File: src/rtl/mem_arbiter.sv
// rtl/mem_arbiter.sv - two-port (fetch/data) arbiter for a single memory bus
//
// Purpose: grants one requester per bus transaction, registers the winning
// request onto the bus, holds it until mem_ack or timeout, then returns a
// one-cycle ack (with error flag) and read data to the winner. Data wins
// ties unless it has already won MAX_DATA_STREAK ties in a row.
//
// Ports:
//   clk, rst                        clock, synchronous active-high reset
//   if_req/if_addr                  fetch request and address
//   if_ack/if_err/if_rdata          fetch completion pulse, timeout flag, data
//   d_req/d_we/d_addr/d_wdata       data request, store flag, address, data
//   d_ack/d_err/d_rdata             data completion pulse, timeout flag, data
//   mem_req/mem_we/mem_addr/mem_wdata  registered bus request
//   mem_ack/mem_rdata               bus completion and read data

module mem_arbiter #(
  parameter int XLEN            = 32,
  parameter int MAX_DATA_STREAK = 4,
  parameter int TIMEOUT         = 255
) (
  input  logic            clk,
  input  logic            rst,
  input  logic            if_req,
  input  logic [XLEN-1:0] if_addr,
  output logic            if_ack,
  output logic            if_err,
  output logic [XLEN-1:0] if_rdata,
  input  logic            d_req,
  input  logic            d_we,
  input  logic [XLEN-1:0] d_addr,
  input  logic [XLEN-1:0] d_wdata,
  output logic            d_ack,
  output logic            d_err,
  output logic [XLEN-1:0] d_rdata,
  output logic            mem_req,
  output logic            mem_we,
  output logic [XLEN-1:0] mem_addr,
  output logic [XLEN-1:0] mem_wdata,
  input  logic            mem_ack,
  input  logic [XLEN-1:0] mem_rdata
);

  localparam int SW = $clog2(MAX_DATA_STREAK + 1);
  localparam int TW = $clog2(TIMEOUT + 1);
  localparam logic [SW-1:0] STREAK_MAX = SW'(MAX_DATA_STREAK);
  localparam logic [TW-1:0] TMO_LAST   = TW'(TIMEOUT - 1);

  typedef enum logic [1:0] {IDLE, BUSY_IF, BUSY_D} state_t;

  state_t        state;
  state_t        state_nxt;
  logic [SW-1:0] streak;
  logic [TW-1:0] tmo_cnt;

  logic if_cnt;
  logic d_cnt;
  logic grant_d;
  logic grant_if;
  logic busy;
  logic tmo_hit;
  logic finish;

  // State register
  always_ff @(posedge clk) begin
    if (rst) begin
      state <= IDLE;
    end else begin
      state <= state_nxt;
    end
  end

  // Next-state logic
  always_comb begin
    state_nxt = state;
    unique case (state)
      IDLE: begin
        if (grant_d) begin
          state_nxt = BUSY_D;
        end else if (grant_if) begin
          state_nxt = BUSY_IF;
        end
      end
      BUSY_IF, BUSY_D: begin
        if (finish) begin
          state_nxt = IDLE;
        end
      end
      default: state_nxt = IDLE;
    endcase
  end

  // Decode: grant decisions and transaction completion
  always_comb begin
    // A port whose ack is high this cycle has just been served; its req is
    // still the old one and must not start a second transaction.
    if_cnt   = if_req & ~if_ack;
    d_cnt    = d_req & ~d_ack;
    grant_d  = 1'b0;
    grant_if = 1'b0;
    busy     = (state != IDLE);
    // A mem_ack in the last allowed cycle still counts as success.
    tmo_hit  = busy && !mem_ack && (tmo_cnt == TMO_LAST);
    finish   = busy && (mem_ack || tmo_hit);
    if (state == IDLE) begin
      grant_d  = d_cnt && !(if_cnt && (streak == STREAK_MAX));
      grant_if = if_cnt && !grant_d;
    end
  end

  // Bus request, completion and bookkeeping registers
  always_ff @(posedge clk) begin
    if (rst) begin
      mem_req   <= 1'b0;
      mem_we    <= 1'b0;
      mem_addr  <= '0;
      mem_wdata <= '0;
      if_ack    <= 1'b0;
      if_err    <= 1'b0;
      if_rdata  <= '0;
      d_ack     <= 1'b0;
      d_err     <= 1'b0;
      d_rdata   <= '0;
      streak    <= '0;
      tmo_cnt   <= '0;
    end else begin
      if_ack <= 1'b0;
      if_err <= 1'b0;
      d_ack  <= 1'b0;
      d_err  <= 1'b0;
      if (grant_d) begin
        mem_req   <= 1'b1;
        mem_we    <= d_we;
        mem_addr  <= d_addr;
        mem_wdata <= d_we ? d_wdata : '0;
        tmo_cnt   <= '0;
        // Only tie wins against a waiting fetch build the streak.
        if (if_cnt) begin
          streak <= (streak == STREAK_MAX) ? streak : streak + SW'(1);
        end else begin
          streak <= '0;
        end
      end else if (grant_if) begin
        mem_req   <= 1'b1;
        mem_we    <= 1'b0;
        mem_addr  <= if_addr;
        mem_wdata <= '0;
        tmo_cnt   <= '0;
        streak    <= '0;
      end else if (finish) begin
        mem_req <= 1'b0;
        tmo_cnt <= '0;
        if (state == BUSY_IF) begin
          if_ack <= 1'b1;
          if_err <= ~mem_ack;
          if (mem_ack) begin
            if_rdata <= mem_rdata;
          end
        end else begin
          d_ack <= 1'b1;
          d_err <= ~mem_ack;
          if (mem_ack) begin
            d_rdata <= mem_rdata;
          end
        end
      end else if (busy) begin
        tmo_cnt <= tmo_cnt + TW'(1);
      end
    end
  end

endmodule
File: config.mk
export PLATFORM = ihp-sg13g2
export DESIGN_NAME = mem_arbiter
export DESIGN_NICKNAME = d
export VERILOG_FILES = /design/src/rtl/mem_arbiter.sv
export SDC_FILE = /design/constraint.sdc
export NUM_CORES = 1
export LEC_CHECK = 0
export BUFFER_PORTS_ARGS = -buffer_cell sg13g2_buf_2
export CAP_MARGIN = 20
export CORE_UTILIZATION = 30
export DETAILED_ROUTE_END_ITERATION = 7
export SYNTH_ARGS = -nofsm -noshare
export SYNTH_HDL_FRONTEND = slang
export SYNTH_SLANG_ARGS = --single-unit
File: constraint.sdc
create_clock -name clk -period 2.99 [get_ports clk]
set_input_delay 0.1495 -clock clk [delete_from_list [all_inputs] [get_ports clk]]
set_output_delay 0.1495 -clock clk [all_outputs]
set_load 0.1 [all_outputs]
==> results.md, run 1 <==
- The run finished, with violations left.
- The checks that failed: fanout limit.
- The cell area after layout is 19150 µm².
- The overall overflow remaining after global route is 0.
- From bottom edge to top edge, the die measures 235.0 µm.
- The number of setup violations in the final report is 0.
- The sequential element share of the synthesized area is roughly three fifths.
- From left edge to right edge, the die measures 235.0 µm.
- In this run the deepest clock path goes through 3 buffers.
- After filler insertion, the fill cell instance count of the layout stands at 2218.
- The cell count after synthesis is 674.
- The number of failing hold endpoints at the final stage is 0.
- The first global-routing pass estimated 47940 µm of wire.
- The maximum fanout along the worst path is 8.
- The share of synthesized cell area in and, or, nand and nor gates is 15.59%.
- The count of pins over their slew limit is 0.
- After synthesis the netlist holds a flip-flop and latch count of 147.
- For this configuration, the core starts out at a cell density of 30.58%.
- The largest net degree at the start of global routing is 17.
- The number of cells on the worst reg-to-reg path is 8.
- The power density over cell area is 316.3 nW/µm².
- The die covers between 50000 and 60000 µm².
- Counting the buffers created by CTS gives 49.
- The tool flagged a number of max-cap violations equal to 0.
- The maximum ir drop on the vdd rail is 0.008226 V.
- In the synthesized netlist, mux cells make up 0% of the area.
- Once the clock tree was built, the setup fixing pass inserted 0 buffers.
- Global routing used 7.541% of the available tracks.
- Clock-pin slew was measured on the worst setup and hold paths at approximately 0.03 ns.
- For this run, the number of Yosys warnings is 1.
- The total I/O pin count is 268.
- The library cells used most frequently in the layout, excluding fill and tap cells, are sg13g2_buf_2 (267), sg13g2_dfrbpq_1 (147), sg13g2_tiehi (147).
- For this run, design rule violations remaining after detail routing come to 0.
- The number of tap cells added at floorplan is 0.
- Static timing analysis puts the maximum clock frequency at between 0.4 and 0.5 GHz.
- The worst setup path is of the reg -> reg kind.
- The final setup skew is 0.003356 ns.
- The worst setup path is captured at a register.
- The clock drives 147 sinks.
- Summing the areas of all xor and xnor instances in the mapped netlist gives 0.9677% of the synthesized area.
- The average footprint of a synthesized cell is 17.80 µm².
- At the worst endpoint, the arrival time is 2.29 ns.
- The diode insertion count for antenna repair is 0.
- Leaving out fill and tap cells, the most frequent cell in the layout is sg13g2_buf_2.
- The final layout contains routed wiring with a total length of 32050 µm.
- The path class of the tightest hold or removal check is in -> reg.
- The number of DRC markers after the initial detailed-route iteration is 251.
- Detailed placement ended at an HPWL of 23880 µm.
- The later-pin clock latency in the skew report is around 0.37 ns.
- The fraction of layout instances using a drive strength above 1 is 25.00%.
- The final cycle utilization of the critical path is 68.35%.
- The final critical path time including I/O delays and setup is a little over 2 ns.
- Sequential cells account for a little under half of the total power.
- Summing the areas of all compound-gate instances in the mapped netlist gives between 10% and 20% of the synthesized area.
- The final net count is between 1k and 1.5k.
- STA classifies the critical path startpoint as a register.
- After detailed routing, the number of vias per cell comes to approximately 5.0.
- The dominant combinational cell family by area after synthesis is compound AO/OA/AOI/OAI gates.
- The worst slew margin relative to its limit is 82.04%.
- Synthesis instantiated 33 different standard cells from the library.
- The analysis attributes to cell leakage a power of 1404 nW.
- The detailed-router iteration count before antenna repair is 4.
- In this run, the clock network consumes 38.2% of the power.
- The cell at the root of the clock tree is sg13g2_buf_8.
- The number of global-route vias before repair is 6884.
- Combinational logic burns 14.7% of the power.
- The number of antenna violations at the first check in global routing was 0.
- The mapped netlist covers 12000 µm².
- The net load switching power is 1.354 mW.
- The routability congestion estimate from global placement is 0.6008.
- Setup repair after global routing left no endpoint under its margin.
- The standard-cell row count is 52.
- The count of nets left with antenna violations once routing finished came out at 0.
- Net switching is 22.36% of the power.
- The core outline area is 39250 µm².
- The number of vias in the routed layout is 6460.
- After routing, the total negative slack on setup checks comes to 0 ns.
- The total placed instance area is 15430 µm².
- The CTS tree is done.
- Dividing the detail-routed wire length by the instance count gives 24.88 µm.
- The level count of the clock H-tree is 5.
- For the pin with the worst max-slew slack, the measured transition is roughly 0.45 ns.
- The cell-internal power is about 4.7 mW.
- The area overhead of the layout relative to synthesis is 59.54%.
- The number of max-fanout violations in the final report was 1.
- Port buffering added 267 buffers.
- Counting instances, the worst hold path has a depth of 4.
- The required time reported for the critical path endpoint is 3.24 ns.
## final cells by class
type,instances,area (µm²),share of cell area (%)
multi-input cells,401,3906,20.40
repair buffers,459,5004,26.14
clock buffers,49,1504,7.856
clock inverters,13,70.76,0.3696
inverters,72,391.9,2.047
flip-flops and latches,147,7201,37.61
tie cells,147,1067,5.572
## through the flow
stage	worst slack [ns]	hold WS (ns)	total power, mW	instances	util [%]
3_3_place_gp	1.461	0.2852	3.613	1095	39.32
6_report	0.9465	0.09465	6.056	1288	48.78
5_1_grt	0.8049	0.08038	6.260	1288	48.78
2_1_floorplan	1.655	0.2553	3.408	820	-
4_1_cts	1.003	0.06972	6.098	1288	48.78
3_5_place_dp	1.370	0.2903	3.618	1095	39.32
## cells in the mapped netlist, drive strengths merged
master / number / area share (%)
a21o: 33 / 3.5
a21oi: 73 / 5.6
a221oi: 32 / 3.9
a22oi: 3 / 0.27
and2: 1 / 0.076
and3: 32 / 3.4
buf: 53 / 4.1
dfrbpq: 147 / 60
inv: 72 / 3.3
nand2: 134 / 8.1
nand2b: 3 / 0.23
nand3: 1 / 0.076
nand3b: 3 / 0.32
nand4: 4 / 0.36
nor2: 15 / 0.94
nor2b: 5 / 0.41
nor3: 7 / 0.53
nor4: 6 / 0.73
o21ai: 37 / 2.8
or2: 1 / 0.076
or3: 2 / 0.21
or4: 1 / 0.12
tiehi: 1 / 0.060
xnor2: 7 / 0.85
xor2: 1 / 0.12
## registers in the layout (all words and copies together) (netlist names)
name,cells
d_ack,1
streak,3
mem_req,1
mem_addr,32
mem_we,1
state,2
if_rdata,32
d_rdata,32
if_ack,1
tmo_cnt,8
mem_wdata,32
d_err,1
if_err,1
## final timing paths
kind	start	end	slack, ns
setup / recovery	state[1]	mem_addr[13]	0.95
hold / removal	d_req	mem_we	0.09
setup reg to reg	state[1]	mem_addr[13]	0.95
hold reg to reg	if_rdata[27]	if_rdata[27]	0.30
## critical path, cell delays in order, from the launching register on
cell and delay, ns:
sg13g2_dfrbpq_1 0.23, sg13g2_or2_1 0.19, sg13g2_a21oi_1 0.33, sg13g2_buf_1 0.22
sg13g2_buf_1 0.15, sg13g2_buf_1 0.19, sg13g2_o21ai_1 0.09, sg13g2_a221oi_1 0.11
sg13g2_dlygate4sd3_1 0.41
## metal layers
metal	up-vias	global-route usage (%)	routed length, µm
Metal1	3446	-	-
Metal2	2913	17.54	16160
Metal3	95	12.94	15360
Metal4	6	0.09449	491
Metal5	-	0	28
## power groups by stage
stage                     clock network, mW  registers [mW]  logic (mW)
after floorplan                           0            3.22       0.191
after global placement                    0            2.87       0.739
after detailed placement                  0            2.87       0.744
after CTS                              2.36            2.85       0.884
after global routing                   2.46            2.86       0.942
final                                  2.31            2.85       0.892
## logic make-up after synthesis
kind of cell / Yosys count
flip-flops: 147
other: 1
XOR/XNOR: 8
AO/OA/AOI/OAI: 178
buffers and inverters: 125
AND/OR/NAND/NOR: 215
## what timing repair did
action / CTS / global route
endpoints found under the setup margin: 0 / 0
endpoints found under the hold margin: 134 / 0
hold buffers: 131 / 0
resized for setup: 0 / 0
Power figures use the tool's default switching activity.
==> inputs of run 2 (changes only) <==
Clock period 2.99 ns to 1.7 ns, I/O delays scaled along.
==> run 2 against run 1 <==
Effect of this change:
- non-clock buffer count up 23
- global-route usage is 0.33 points higher
- the flow still finishes with violations (fanout limit)
- critical path depth fell by 2
- largest power group unchanged
- register-to-register slack got worse by 0.85 ns
==> results.md, run 2 (synthesis gave the netlist of run 1 again) <==
- For this block, the via count after detailed routing is roughly 6.6k.
- The slowest stage of the critical path belongs to the cell sg13g2_dlygate4sd3_1.
- In this run the tool buffered the top-level ports with roughly 270 buffer cells.
- The routed design could run at a clock period as short as 1.604 ns.
- On the worst path, the slowest cell contributes a delay of 0.43 ns.
- For this run, the total global-route usage over all layers was measured as 7.874%.
- After detailed routing, the number of vias per cell comes to 5.062.
- The detailed-route wire length is between 30000 and 40000 µm.
- The number of buffers and inverters on the critical path is 2.
- The number of DRC markers after the initial detailed-route iteration is 320.
- The mean routed wirelength per cell is between 20 and 30 µm.
- The H-tree was split into 5 levels.
- In this run the static leakage power is 1395 nW.
- The initial utilization of the core area, before any placement, comes to a little under a third.
- For this run, the detailed router's first-pass iteration total came to 4.
- The clock arrives with 0.005744 ns of skew.
- The final cycle utilization of the critical path is 94.38%.
- The startpoint-to-endpoint class of the critical path is reg -> reg.
- For this run, the post-layout net count is 1434.
- The worst slack after detailed placement is 0.2707 ns.
- The tree is rooted in a sg13g2_buf_8.
- The number of tap cells added at floorplan is 0.
- The checks that failed: fanout limit.
- The total power is 10.66 mW.
- The fraction of layout instances using a drive strength above 1 is 25.02%.
- The library cell used most frequently in the layout, excluding fill and tap cells, is sg13g2_buf_2.
- The minimum setup slack in the final design is between 0.09 and 0.1 ns.
- TritonCTS built the clock tree.
- The HPWL after detailed placement is 23830 µm.
- The first-pass GRT wire length is 49870 µm.
- The number of global-route vias before repair is 7168.
- The area overhead of the layout relative to synthesis is 61.07%.
- Power spread over the standard cell area amounts to ~550 nW/µm².
- After detailed routing, the number of remaining DRC violations is 0.
- The largest net degree at the start of global routing is 17.
- The run finished, with violations left.
- The class of the worst hold path is in -> reg.
- The diode insertion count for antenna repair is 0.
- Along the worst path, the maximum fanout reaches 6.
- VDD sags by at most 0.01279 V.
- The top achievable clock speed is roughly 0.62 GHz.
- The width of the chip is 235.0 µm.
- The family with the most delay on the worst path is buffers and inverters.
- The floorplan step set the die height to 235.0 µm.
- The floorplan has 52 rows.
- The worst slew margin relative to its limit is between 80% and 90%.
- The floorplan step defined a die boundary enclosing 55230 µm².
- The number of fillers in the final layout is 2223.
- The number of failing hold endpoints at the final stage is 0.
- The required time reported for the critical path endpoint is 1.94 ns.
- The count of pins over their slew limit is 0.
- Setup violations remaining at the end of the flow were counted as 0.
- The largest buffer count on any clock path is 3.
- Once detail routing completed, the nets flagged for antenna violations numbered 0.
- The number of antenna violations at the first check in global routing was 0.
- The clock slew at the register clock pins of the worst setup and hold paths is 0.03 ns.
- The total CTS buffers is 49.
- The total I/O pin count is 268.
- The core outline area is 39250 µm².
- The number of max-fanout violations in the final report is 1.
- Setup repair after global routing left no endpoint under its margin.
- The routability congestion estimate from global placement is 0.5901.
- Walking the worst path, the cells encountered are nand2b_1 -> nor4_2 -> nor2_2 -> buf_1 -> a221oi_1 -> dlygate4sd3_1.
- The signal arrival time at the worst endpoint is between 1.5 and 2 ns.
- In the layout the commonest cells are sg13g2_buf_2 (271), sg13g2_dfrbpq_1 (147), sg13g2_tiehi (147).
- The clock sink count is 147.
- For the pin with the worst max-slew slack, the measured transition is 0.4279 ns.
- Across the run, the number of max-cap violations was 0.
- The later pin in the worst-skew pair is clocked with a latency of 0.37 ns.
- The critical path startpoint category is a register.
- After routing, the total negative slack on setup checks comes to 0 ns.
- Global routing finished with a remaining overflow of 0.
- The worst setup path is captured at a register.
-- run 2: cell types whose count changed in the layout (fill, tap and decap cells not counted), sizes merged --
| cell | previous run | this run |
|---|---|---|
| buf | 377 | 400 |
-- run 2: final timing paths --
| kind | depth (start not counted) | end | startpoint | slack [ns] |
|---|---|---|---|---|
| max reg2reg | 6 | mem_addr[28] | if_ack | 0.1 |
| min | 4 | mem_we | d_req | 0.03 |
| min reg2reg | 2 | if_rdata[25] | if_rdata[25] | 0.29 |
| max | 6 | mem_addr[28] | if_ack | 0.1 |
-- run 2: per-layer routing --
metal | track usage, % | vias to the layer above | wire, µm
Metal5 | 0 | - | 0
Metal4 | 0.3543 | 0 | 751
Metal3 | 13.23 | 104 | 15460
Metal2 | 18.43 | 3042 | 16950
Metal1 | - | 3490 | -
-- run 2: through the flow --
stage,std cells,instance area [µm²],hold slack [ns],utilization [%]
2_1_floorplan,820,13060,0.1908,-
3_3_place_gp,1109,15540,0.2621,39.58
3_5_place_dp,1109,15540,0.2628,39.58
4_1_cts,1302,19250,0.01669,49.05
5_1_grt,1311,19330,0.01485,49.25
6_report,1311,19330,0.02923,49.25
-- run 2: tightest hold or removal path: cells and delay by family --
kind | cells | cell delay (ns)
compound gates | 1 | 0.06
buf+inv | 1 | 0.06
simple gates | 2 | 0.15
-- run 2: final cells by class --
| type | count | area (µm²) | share of cell area, % |
|---|---|---|---|
| sequential | 147 | 7201 | 37.26 |
| timing repair buffer | 482 | 5178 | 26.79 |
| multi-input combinational | 401 | 3915 | 20.26 |
| clock buffer | 49 | 1504 | 7.782 |
| tie | 147 | 1067 | 5.520 |
| inverter | 72 | 391.9 | 2.028 |
| clock inverter | 13 | 70.76 | 0.3661 |
-- run 2: what timing repair did --
action	CTS	global route
hold buffers	131	0
endpoints found under the hold margin	135	0
endpoints found under the setup margin	0	23
setup buffers	0	9
gates resized for setup	0	2
-- run 2: power breakdown --
group          internal, mW  switching, mW
clock network          2.81           1.25
registers              4.94         0.0783
logic                 0.518           1.06
total                  8.27           2.40
==> inputs of run 3 (changes only) <==
Settings changed: GPL_ROUTABILITY_DRIVEN set to 0, GPL_TIMING_DRIVEN set to 0.
==> run 3 against run 2 <==
Effect of this change:
- the run still ends with fanout limit unresolved
- die area stayed put
- global-route usage grew 0.82 points
- clock power about the same
- sequential share of layout area fell by 0.40 points
- critical endpoint is now mem_addr[6]
==> results.md, run 3 (synthesis gave the netlist of run 1 again) <==
- The flow ran to the end, but the final reports show violations.
- The checks that failed: fanout limit.
- The final layout contains routed wiring with a total length of 36500 µm.
- The overall fraction of global-route tracks in use is 8.693%.
- The largest single stage delay on the critical path is 0.43 ns.
- The Metal3 global-route usage is 13.90%.
- The final net count is approximately 1.4k.
- The standby leakage power is 1391 nW.
- Clock latency on the worst-skew pair, taken at its later pin, is around 0.37 ns.
- The total placed instance area is 15780 µm².
- For this run the aggregate overflow at the end of global routing stands at 0.
- Static timing analysis puts the maximum clock frequency at 0.5936 GHz.
- The clock sink count is 147.
- Wire segments on Metal4 add up to 1141 µm in the final route.
- In this design, the critical path's most frequently occurring cell is sg13g2_buf_1.
- The vertical extent of the die is 235.0 µm.
- The cell area after layout is 19540 µm².
- In this run the worst hold path is classified as in -> reg.
- Setup violations remaining at the end of the flow were counted as 0.
- The level count of the clock H-tree is 5.
- Adding up every negative setup slack in the final design gives 0 ns.
- The detailed-router iteration count before antenna repair is 5.
- The count of pins over their slew limit is 0.
- The maximum fanout along the worst path is 7.
- Leaving out fill and tap cells, the most frequent cell in the layout is sg13g2_buf_2.
- The Metal4 global-route usage is 0.2913%.
- In the routed layout, each cell is associated on average with a via count of between 5 and 6.
- The die covers between 50000 and 60000 µm².
- The total CTS buffers is 49.
- Dividing the detail-routed wire length by the instance count gives between 20 and 30 µm.
- Of the cells placed in the final design, the portion with a size suffix greater than 1 is 25.94%.
- The number of DRC markers after the initial detailed-route iteration is 440.
- On the final layout, the worst clock skew is between 0.007 and 0.008 ns.
- After filler insertion, the fill cell instance count of the layout stands at 2207.
- At the pin with the least slew margin, the transition time is approximately 0.46 ns.
- The number of vias in the routed layout is 6848.
- Detailed routing placed a total of approximately 16000 µm of wire on Metal3.
- The total DRC errors in the routed layout is 0.
- The number of max-fanout violations in the final report is 1.
- The family with the most delay on the worst path is buffers and inverters.
- The power density over cell area is 548.9 nW/µm².
- The maximum ir drop on the vdd rail is 0.01169 V.
- Buffers placed on the I/O ports in this run total 265.
- Walking the worst path, the cells encountered are buf_1 -> nor4_2 -> nor2_2 -> buf_1 -> buf_1 -> buf_4 -> a221oi_1 -> dlygate4sd3_1.
- The total power is approximately 11 mW.
- The flow inserted 0 tap cells.
- The initial utilization of the core area, before any placement, comes to 30.58%.
- The critical path startpoint category is a register.
- Measured against its own limit, the worst slew margin works out to 81.70%.
- The wire length on Metal2 is 18880 µm.
- The HPWL after detailed placement is roughly 26000 µm.
- The signal arrival time at the worst endpoint is 1.93 ns.
- The area overhead of the layout relative to synthesis is 62.82%.
- After floorplanning, the core was divided into 52 placement rows.
- The first global-routing pass estimated between 50000 and 60000 µm of wire.
- TritonCTS built the clock tree.
- The element type at the critical path end is a register.
- The number of global-route vias before repair is 7281.
- In this run the remaining antenna-violating nets after routing total 0.
- The number of antenna violations at the first check in global routing came to 0.
- The critical-path cell with the highest stage delay is sg13g2_dlygate4sd3_1.
- By startpoint and endpoint, the worst setup path is classified as reg -> reg.
- Max-cap violations in this run came to 0.
- In this run the deepest clock path goes through 3 buffers.
- The number of buffers and inverters on the critical path is 5.
- The count of cells in the finished layout, fillers not included, comes to 1326.
- The repair_antennas step left the layout with diodes totalling 0.
- The width of the chip is 235.0 µm.
- Counting instances, the worst hold path has a depth of 4.
- In this run the most used layer during global routing was Metal2.
- The critical path crosses 8 cells after its start point.
- The fraction of Metal2 tracks used by global routing is 21.32%.
- The library cells used most frequently in the layout, excluding fill and tap cells, are sg13g2_buf_2 (279), sg13g2_dfrbpq_1 (147), sg13g2_tiehi (147).
- At the worst endpoint, the required time is 1.95 ns.
- The end-of-flow core utilization is 49.78%.
- The final cycle utilization of the critical path is around 99%.
- The cell at the root of the clock tree is sg13g2_buf_8.
- For the finished layout, the period the worst path requires is 1.685 ns.
- During I/O placement, the number of pins put on the boundary was 268.
- The number of failing hold endpoints at the final stage was 0.
- Entering global routing, the biggest net connects 17 pins.
- The number of placed instances, taps included, is around 1.1k.
- The worst register-to-register path has a depth of 8.
- After clock tree synthesis, the clock-pin slew on the worst setup and hold paths is 0.03 ns.
- The core outline area is 39250 µm².
[run 3: worst register-to-register path, delay by kind of cell (launching register included)]
family          cells  stage delay [ns]
compound gates      1             0.17
buf+inv             5             0.81
flops               1             0.17
simple gates        2             0.42
[run 3: path summary, 6_finish.rpt]
| kind | startpoint | endpoint | slack (ns) |
|---|---|---|---|
| hold reg to reg | d_rdata[8] | d_rdata[8] | 0.29 |
| setup reg to reg | streak[1] | mem_addr[6] | 0.02 |
| setup / recovery | streak[1] | mem_addr[6] | 0.02 |
| hold / removal | d_req | mem_we | 0.05 |
[run 3: metrics by stage]
| step | hold WS [ns] | setup WS, ns |
|---|---|---|
| 2_1_floorplan | 0.1908 | 0.3653 |
| 3_3_place_gp | 0.2616 | 0.3955 |
| 3_5_place_dp | 0.2632 | 0.1634 |
| 4_1_cts | 0.03605 | 0.002834 |
| 5_1_grt | 0.04205 | -0.003700 |
| 6_report | 0.04826 | 0.01524 |
[run 3: timing repair]
action | 4_1_cts | 5_1_grt
resized for setup | 0 | 7
hold endpoints to repair | 131 | 0
setup endpoints to repair | 0 | 5
setup buffers | 0 | 6
hold buffers | 130 | 0
[run 3: layout make-up]
type	instances	area [µm²]	area share, %
tie	147	1067	5.460
clock buffer	49	1504	7.698
inverter	72	391.9	2.006
sequential	147	7201	36.86
buffer	53	499.0	2.554
timing repair buffer	444	4895	25.05
clock inverter	13	70.76	0.3622
multi-input combinational	401	3910	20.01
[run 3: power by group]
part,switching (mW),internal (mW),total (mW)
registers,0.0711,4.94,5.01
clock network,1.27,2.81,4.08
logic,1.11,0.529,1.64
total,2.45,8.28,10.7
[run 3: per-layer routing]
| metal | share of wire [%] | vias to the layer above |
|---|---|---|
| Metal1 | - | 3526 |
| Metal2 | 52 | 3150 |
| Metal3 | 45 | 172 |
| Metal4 | 3.1 | 0 |
| Metal5 | 0 | - |
